<file path="config.mk">
export PLATFORM = ihp-sg13g2
export DESIGN_NAME = fp_adder_arbiter
export DESIGN_NICKNAME = d
export VERILOG_FILES = /design/src/rtl/fp_adder_arbiter.sv
export SDC_FILE = /design/constraint.sdc
export NUM_CORES = 1
export LEC_CHECK = 0
export BUFFER_PORTS_ARGS = -buffer_cell sg13g2_buf_1
export CORE_MARGIN = 22
export CORE_UTILIZATION = 55
export CTS_BUF_LIST = sg13g2_buf_4
export DETAILED_ROUTE_END_ITERATION = 16
export HOLD_SLACK_MARGIN = 0.06
export PLACE_DENSITY = 0.95
export SYNTH_ARGS = -nofsm -noshare
export SYNTH_HDL_FRONTEND = slang
export SYNTH_SLANG_ARGS = --single-unit
</file>
<file path="constraint.sdc">
create_clock -name clk -period 3.4 [get_ports clk]
set_clock_uncertainty 0.15 [all_clocks]
set_input_delay 0.34 -clock clk [delete_from_list [all_inputs] [get_ports clk]]
set_output_delay 0.34 -clock clk [all_outputs]
set_load 0.05 [all_outputs]
</file>
<file path="src/rtl/fp_adder_arbiter.sv">
// Round-robin arbiter that shares one floating-point adder among N requesters.
// Holds adder operands stable, masks a stale finish flag and times out a stuck adder.
module fp_adder_arbiter #(
  parameter int unsigned N       = 4,
  parameter int unsigned SETTLE  = 2,
  parameter int unsigned TIMEOUT = 64,
  localparam int unsigned IdW    = (N > 1) ? $clog2(N) : 1,
  localparam int unsigned CntW   = $clog2(TIMEOUT + 1)
) (
  input  logic            clk,
  input  logic            rst,
  input  logic [N-1:0]    req_valid,
  output logic [N-1:0]    req_ready,
  input  logic [32*N-1:0] req_a,
  input  logic [32*N-1:0] req_b,
  input  logic [N-1:0]    req_op,
  output logic [31:0]     add_a,
  output logic [31:0]     add_b,
  output logic            add_op,
  input  logic [31:0]     add_sum,
  input  logic            add_finish,
  input  logic            add_overflow,
  input  logic            add_underflow,
  output logic            rsp_valid,
  input  logic            rsp_ready,
  output logic [IdW-1:0]  rsp_id,
  output logic [31:0]     rsp_sum,
  output logic            rsp_zero,
  output logic            rsp_overflow,
  output logic            rsp_underflow,
  output logic            rsp_timeout,
  output logic            busy
);

  typedef enum logic [1:0] {StIdle, StWait, StResp} state_e;

  state_e          state_q, state_d;
  logic [IdW-1:0]  ptr_q;
  logic [CntW-1:0] cnt_q;
  logic [31:0]     add_a_q, add_b_q;
  logic            add_op_q;
  logic [IdW-1:0]  rsp_id_q;
  logic [31:0]     rsp_sum_q;
  logic            rsp_zero_q, rsp_ovf_q, rsp_udf_q, rsp_to_q;

  logic            gnt_found;
  logic [IdW-1:0]  gnt_idx;
  logic [IdW:0]    cand;
  logic            grant_en;
  logic            finish_ok;
  logic            cnt_last;

  // First valid requester at or after ptr, wrapping around.
  always_comb begin
    gnt_found = 1'b0;
    gnt_idx   = '0;
    cand      = '0;
    for (int k = 0; k < int'(N); k++) begin
      cand = {1'b0, ptr_q} + (IdW + 1)'(k);
      if (cand >= (IdW + 1)'(N)) cand = cand - (IdW + 1)'(N);
      if (!gnt_found && req_valid[cand[IdW-1:0]]) begin
        gnt_found = 1'b1;
        gnt_idx   = cand[IdW-1:0];
      end
    end
  end

  assign grant_en  = (state_q == StIdle) && gnt_found && !rst;
  // finish is only trusted once the adder has had SETTLE cycles on the new operands
  assign finish_ok = (cnt_q >= CntW'(SETTLE)) && add_finish;
  assign cnt_last  = (cnt_q == CntW'(TIMEOUT - 1));

  always_ff @(posedge clk) begin
    if (rst) state_q <= StIdle;
    else     state_q <= state_d;
  end

  always_comb begin
    state_d = state_q;
    unique case (state_q)
      StIdle:  if (grant_en) state_d = StWait;
      StWait:  if (finish_ok || cnt_last) state_d = StResp;
      StResp:  if (rsp_ready) state_d = StIdle;
      default: state_d = StIdle;
    endcase
  end

  always_comb begin
    req_ready = '0;
    if (grant_en) req_ready[gnt_idx] = 1'b1;
    busy      = !rst && (state_q != StIdle);
    rsp_valid = !rst && (state_q == StResp);
  end

  always_ff @(posedge clk) begin
    if (rst) begin
      ptr_q      <= '0;
      cnt_q      <= '0;
      add_a_q    <= '0;
      add_b_q    <= '0;
      add_op_q   <= 1'b0;
      rsp_id_q   <= '0;
      rsp_sum_q  <= '0;
      rsp_zero_q <= 1'b0;
      rsp_ovf_q  <= 1'b0;
      rsp_udf_q  <= 1'b0;
      rsp_to_q   <= 1'b0;
    end else begin
      if (grant_en) begin
        add_a_q  <= req_a[32*gnt_idx +: 32];
        add_b_q  <= req_b[32*gnt_idx +: 32];
        add_op_q <= req_op[gnt_idx];
        rsp_id_q <= gnt_idx;
        ptr_q    <= (gnt_idx == IdW'(N - 1)) ? '0 : gnt_idx + IdW'(1);
        cnt_q    <= '0;
      end else if (state_q == StWait) begin
        if (cnt_q != CntW'(TIMEOUT)) cnt_q <= cnt_q + CntW'(1);
        if (finish_ok || cnt_last) begin
          rsp_sum_q  <= add_sum;
          rsp_zero_q <= (add_sum[30:0] == 31'd0);
          rsp_ovf_q  <= add_overflow;
          rsp_udf_q  <= add_underflow;
          rsp_to_q   <= !finish_ok;
        end
      end
    end
  end

  assign add_a         = add_a_q;
  assign add_b         = add_b_q;
  assign add_op        = add_op_q;
  assign rsp_id        = rsp_id_q;
  assign rsp_sum       = rsp_sum_q;
  assign rsp_zero      = rsp_zero_q;
  assign rsp_overflow  = rsp_ovf_q;
  assign rsp_underflow = rsp_udf_q;
  assign rsp_timeout   = rsp_to_q;

endmodule
</file>
Word level (Yosys, flattened, before mapping)
Cells that the tools add are included.
Widths: inputs -> output; s select.

word-level totals
  bits in registers = 114
  logic and storage cells = 95

operators by class
  add/subtract/negate cells = 9
  $lt $le $gt $ge = 11
  equal/unequal tests = 8
  shift operators = 2
  mux-type cells = 30
  bitwise gates (word level) = 1
  reductions and logical operators = 22

operators by type and width
  kind                 number
  $shiftx 128x8->32    2
  $logic_not 31->1     1
  $mux 2               12
  $lt 2x3->1 const B   5
  $bmux 1 s2           5
  $mux 1               10
  $ge 3x3->1 const B   3
  $logic_and 1x1->1    9
  $sub 2x1->2 const B  4
  $add 7x1->7 const B  1
  $eq 7x6->1 const B   1
  $ge 7x2->1 const B   1
  $ne 7x7->1 const B   1
  $add 2x2->3 const B  2
  $ne 2x2->1 const B   3
  $pmux 2 s3           1
  $reduce_and 3->1     2
  $logic_not 1->1      5
  $eq 2x2->1 const B   2
  $mux 4               1
  $add 2x1->3 const B  1
  $ge 2x3->1 const B   1
  $add 2x1->2 const B  1
  $demux 1 s2          1
  8 further kinds      8

Depth between registers and ports, before layout
Gate-level depths: netlist (run 1).

  depth in word-level cells = 19
  depth in mapped cells = 10

Least setup slack after synthesis (run 1)
OpenSTA, ideal clock, no wires.

  kind = input to output
  from = in rst
  to = out req_ready[3]
  data arrival time = 1412 ps
  data required time = 2910 ps
  setup slack = 1498 ps
  stages on the path = 6
  path buffers = 3
  cell sequence = buf_4 nor4_2 nand4_1 buf_2 buf_1 nor3_1

on the way
  word-level cells in the longest chain between the ends = 3

RTL lines
  what               line  RTL
  start, declared    11    input logic rst,
  $logic_not 1->1    68    assign grant_en = (state_q == StIdle) && gnt_found && !rst;
  $logic_and 1x1->1  68
  $mux 4             90    if (grant_en) req_ready[gnt_idx] = 1'b1;
  end, declared      13    output logic [N-1:0] req_ready,

Every way passes these cells.

Worst setup path in the final report (run 1)
Same ends and word-level chain as after synthesis.

==> results of run 1 <==
-- area by class of cell --
class / count / area [µm²]
multi-input combinational: 717 / 7590
tie: 114 / 827
sequential: 114 / 5580
inverter: 7 / 38.1
timing repair buffer: 601 / 4720
clock inverter: 14 / 76.2
clock buffer: 49 / 711
fill: 1215 / 7050
-- sequential cells by signal, indices dropped and copies added (netlist names), 2 cells and up --
signal	flops
add_a	32
add_b	32
cnt_q	7
ptr_q	2
rsp_id	2
rsp_sum	32
state_q	2
-- cell usage after synthesis (all sizes together), types with 11 or more instances --
cell type	count
a221oi	67
a21oi	106
nor4	11
nor2	18
buf	116
nand3b	132
nand2	73
dfrbpq	114
or3	66
o21ai	138
and2	66
-- path summary, 6_finish.rpt --
path | startpoint | end | cells past startpoint
hold reg to reg | rsp_sum[21] | rsp_sum[21] | 2
setup reg to reg | ptr_q[1] | add_a[4] | 9
setup / recovery | rst | req_ready[3] | 7
hold / removal | add_finish | rsp_timeout | 4
-- through the flow --
stage | utilization | hold WS [ns] | power, mW | instance area (µm²)
after detailed placement | 0.683 | 0.138 | 3.14 | 18200
after floorplan | - | 0.156 | 2.86 | 15600
after global routing | 0.735 | 0.0687 | 4.28 | 19600
final | 0.735 | 0.0957 | 4.11 | 19600
after global placement | 0.683 | 0.134 | 3.12 | 18200
after CTS | 0.735 | 0.0701 | 4.10 | 19600
-- critical path, cell delays in order --
cell	delay (ns)
dlygate4sd3_1	0.36
buf_1	0.15
nor4_2	0.19
nand4_1	0.16
buf_1	0.20
nor3_1	0.12
buf_1	0.24
-- per-layer routing --
metal / vias to the layer above / global-route usage / wire length, µm
Metal1: 4775 / - / -
Metal2: 4592 / 0.360 / 22600
Metal3: 644 / 0.225 / 21500
Metal4: 18 / 0.0180 / 4420
Metal5: - / 0 / 240
-- kinds of logic after synthesis --
family          Yosys count
compound gates          312
xor+xnor                  7
buf+inv                 123
flops                   114
other cells               1
simple gates            398
-- timing repair --
action                     in CTS  in global routing
hold buffers                   36                  0
hold endpoints to repair       36                  0
setup endpoints to repair       0                  0
-- power by group through the flow --
stage / logic (mW) / clock network (mW) / registers (mW)
6_report: 1.11 / 0.936 / 2.06
5_1_grt: 1.19 / 1.02 / 2.07
4_1_cts: 1.09 / 0.940 / 2.06
3_5_place_dp: 1.06 / 0 / 2.08
3_3_place_gp: 1.04 / 0 / 2.07
2_1_floorplan: 0.574 / 0 / 2.29
==> reports/metrics.csv, run 1 <==
stage,metric,value,unit
run_status,status,finished with violations,
run_status,violations,fanout limit,
grt,grt_pass1_wl,70600,µm
pwr,p_switching,1.18,mW
timing,slew_headroom,0.799,
floorplan,ios,411,
pwr,power.density,210,nW/µm²
clock_tree,postCtsSetupBuffers,0,
route,dr.first_iter.drc_count,895,
clock_tree,htreeDepth,5,
pwr,leakage,559,nW
route,routed_wl,48800,µm
floorplan,fp.dieW,208,µm
timing,fin_crit_sh,0.662,
critical_path,worst_setup_path_end_kind,primary output,
floorplan,core_area,26600,µm²
floorplan,rows,43,
pwr,p_sw_frac,0.288,
synth,synth.area.mux_share,0,
grt,track_usage,0.146,
clock_tree,cts_tree,built,
synth,ys_seq_area_frac,0.378,
cells_and_area,area_growth_syn_to_layout,32.3,%
cells_and_area,fin_nets,1906,
route,ant_nets,0,
timing,rsz0062_at_grt,no,
synth,synthTopCellsByArea,"dfrbpq_1, nand3b_1, o21ai_1",
cells_and_area,final_common_cell,buf_1,
grt,antenna_found_initial,0,
cells_and_area,diodes,0,
clock_tree,clockRootBuffer,buf_4,
grt,grt_overflow,0,
floorplan,die_area,43200,µm²
timing,worstMarginPinSlew,0.504,ns
timing,max_freq,444,MHz
synth,synthSimpleGateAreaFrac,0.290,
critical_path,worstPathMaxFanout,8,
pwr,internal_power,2.93,mW
synth,yosys_register_bits,114,
pwr,p_seq_frac,0.502,
clock_tree,cts_buffers,49,
cells_and_area,layoutNonFillerInstCount,1616,
critical_path,cp.arrival,1.76,ns
timing,drv_fanout,1,
clock_tree,insertion_delay,0.38,ns
synth,syn-instance-count,955,
synth,synth.distinct_cells,32,
floorplan,initial_core_util,0.555,
clock_tree,cts_resized,0,
synth,avgSynthCellArea,15.5,µm²
synth,ys.warnings.count,1,
route,wl_per_cell,30.2,µm
timing,min_period,2.25,ns
synth,ys.flop_type,dfrbpq_1,
critical_path,crit_type,in -> out,
timing,drv_slew,0,
clock_tree,clock_sinks,114,
route,vias,10000,
clock_tree,path_clk_slew,0.04,ns
flow_run,maxCapViolations,0,
timing,hold_violations,0,
critical_path,worst-r2r-setup-slack,1.33,ns
timing,finalSetupViolations,0,
hold_path,worstHoldPathType,in -> reg,
cells_and_area,final_layout_size_suffix_gt1_frac,0.0470,
synth,synth_comb_area_leader,simple AND/OR/NAND/NOR gates,
pwr,pwr-share-comb,0.271,
synth,synth_top_cell_by_area,dfrbpq_1,
route,drc,0,
placement,dpl_worst_slack,1.06,ns
synth,synth_compound_area_frac,0.217,
placement,gp_congestion,0.665,
critical_path,required,2.91,ns
timing,tns,0,ns
route,via_per_inst,6.21,
floorplan,die_h,208,µm
placement,dp_cells,1517,
synth,synth_xor_area_frac,0.00688,
floorplan,tap_cells,0,
cells_and_area,layout_common_cells,"buf_1, o21ai_1, nand3b_1, dfrbpq_1, tiehi",
timing,setup_slack,1.15,ns
placement,io_buffers,410,
pwr,p_clk_frac,0.228,
synth,netlist.area_leader.share,0.378,
pwr,vdd_drop_max,1.88,mV
route,drt_first_pass_iters,5,
synth,syn_area,14800,µm²
critical_path,startpoint_type,input pin,
grt,grt_max_degree,17,
grt,grt_pass1_vias,9692,
placement,dp_hpwl,38800,µm
clock_tree,clk_path_buf_depth,3,
No activity file was read; power rests on OpenSTA's default activity.
==> inputs of run 2 (changes only) <==
Settings changed: CORE_UTILIZATION 55 to 51, PLACE_DENSITY 0.95 to 0.94.
Clock period 3.4 ns to 2.1 ns, I/O delays scaled along.
==> run 2 against run 1 <==
  * The run ends with fanout limit, setup timing unresolved
  * Non-clock buffer count increased by 296
  * Worst setup slack got worse by 1.3 ns
  * Largest cell class is now non-clock buffers
  * Die area increased by 6.2%
  * Cell count increased by 18%
  * Register-to-register slack got worse by 1.5 ns
==> reports/metrics.csv, run 2 (synthesized netlist as in run 1, its figures left out) <==
stage,metric,value,unit
run_status,status,finished with violations,
run_status,violations,"fanout limit, setup timing",
timing,fin_crit_sh,1.06,
critical_path,worst_setup_path_end_kind,register,
placement,gp_congestion,0.649,
clock_tree,htreeDepth,5,
placement,dp_cells,1542,
cells_and_area,layoutNonFillerInstCount,1914,
floorplan,initial_core_util,0.523,
floorplan,die_area,45900,µm²
timing,min_period,2.24,ns
cells_and_area,final_common_cell,buf_1,
route,vias,14400,
critical_path,required,2.25,ns
pwr,leakage,528,nW
hold_path,worstHoldPathType,in -> reg,
clock_tree,path_clk_slew,0.05,ns
critical_path,cp_common_cell,buf_2,
route,wl_per_cell,43.9,µm
clock_tree,cts_buffers,49,
flow_run,maxCapViolations,0,
floorplan,ios,411,
floorplan,rows,44,
grt,track_usage,0.215,
timing,drv_fanout,1,
critical_path,worst-path-buf-inv,4,
route,drc,0,
placement,io_buffers,410,
critical_path,path_cells,"nor2b_2, o21ai_1, buf_2, buf_4, buf_2, nand3b_1, a221oi_1, dlygate4sd3_1, or3_1",
clock_tree,insertion_delay,0.42,ns
clock_tree,cts_tree,built,
critical_path,startpoint_type,register,
critical_path,worst-r2r-setup-slack,-0.14,ns
critical_path,worstPathMaxFanout,8,
timing,max_freq,447,MHz
placement,dp_hpwl,40400,µm
critical_path,critical_path.top_delay_family,buffers and inverters,
floorplan,core_area,28300,µm²
critical_path,slowest_delay,0.48,ns
grt,grt_overflow,0,
route,dr.first_iter.drc_count,2269,
timing,rsz0062_at_grt,yes,
timing,finalSetupViolations,37,
grt,antenna_found_initial,2,
floorplan,die_h,214,µm
grt,grt_pass1_vias,12900,
cells_and_area,area_growth_syn_to_layout,65.2,%
timing,hold_violations,0,
pwr,vdd_drop_max,6.04,mV
cells_and_area,final_layout_size_suffix_gt1_frac,0.0785,
grt,grt_pass1_wl,107000,µm
route,via_per_inst,7.51,
cells_and_area,layout_common_cells,"buf_1, dlygate4sd3_1, o21ai_1, nand3b_1, tiehi",
clock_tree,clock_sinks,114,
floorplan,tap_cells,0,
critical_path,cp.arrival,2.39,ns
clock_tree,clockRootBuffer,buf_4,
timing,setup_slack,-0.136,ns
route,ant_nets,0,
critical_path,crit_slowest_cell,dlygate4sd3_1,
timing,slew_headroom,0.856,
floorplan,fp.dieW,214,µm
cells_and_area,fin_util,0.864,
cells_and_area,design_area,24400,µm²
grt,grt_max_degree,17,
timing,drv_slew,0,
critical_path,crit_type,reg -> reg,
placement,placed_area,18500,µm²
pwr,power.density,315,nW/µm²
timing,worstMarginPinSlew,0.361,ns
clock_tree,clk_path_buf_depth,3,
cells_and_area,fin_nets,2202,
route,drt_first_pass_iters,10,
route,routed_wl,83900,µm
run 2: cell count changes in the layout (fill, tap and decap cells not counted), moves of 2 or more:
cell           previous run  this run
buf_2                     5        54
buf_1                   558       523
dfrbpq_2                  0         2
buf_4                    50        62
antennanp                 0         2
buf_8                     1         9
dfrbpq_1                114       112
dlygate4sd3_1            36       298
run 2: path summary, 6_finish.rpt:
path,start,endpoint,cells past startpoint
setup / recovery,ptr_q[0],add_a[2],9
setup reg to reg,ptr_q[0],add_a[2],9
hold reg to reg,rsp_sum[3],rsp_sum[3],2
hold / removal,req_b[65],add_b[1],4
run 2: timing repair:
action / CTS / global route
resized for setup: 0 / 62
hold buffers: 300 / 4
setup buffers: 0 / 9
endpoints found under the hold margin: 105 / 4
setup endpoints to repair: 0 / 68
run 2: stage by stage:
| stage | setup WS, ns | hold slack (ns) | TNS, ns | total power, mW |
|---|---|---|---|---|
| finish | -0.136 | 0.0628 | -1.35 | 7.69 |
| global route | -0.126 | 0.0690 | -2.06 | 7.80 |
| CTS | 0.00756 | 0.114 | 0 | 7.04 |
| detailed placement | 0.222 | 0.140 | 0 | 5.15 |
| global placement | 0.291 | 0.133 | 0 | 5.11 |
| floorplan | 0.458 | 0.156 | 0 | 4.64 |
run 2: tightest hold or removal path: cells and delay by family:
kind,cells,cell delay (ns)
and+or+nand+nor,2,0.22
AOI/OAI and AO/OA,1,0.09
buffers and inverters,1,0.05
run 2: layout make-up:
cell class | count | area [µm²]
Antenna cell | 2 | 10.9
Clock buffer | 49 | 711
Clock inverter | 14 | 76.2
Fill cell | 704 | 3850
Inverter | 7 | 38.1
Multi-Input combinational cell | 717 | 7600
Sequential cell | 114 | 5590
Tie cell | 114 | 827
Timing Repair Buffer | 897 | 9550
run 2: where the power goes:
group	internal [mW]	total, mW	switching [mW]
clock	0.873	1.68	0.810
combinational	1.01	2.61	1.60
sequential	3.25	3.40	0.156
total	5.13	7.69	2.57
run 2: metal layers:
| metal | track usage | wire, µm | part of all wire |
|---|---|---|---|
| Metal2 | 0.474 | 29300 | 0.35 |
| Metal3 | 0.299 | 31400 | 0.37 |
| Metal4 | 0.118 | 21300 | 0.25 |
| Metal5 | 0.00529 | 2060 | 0.024 |
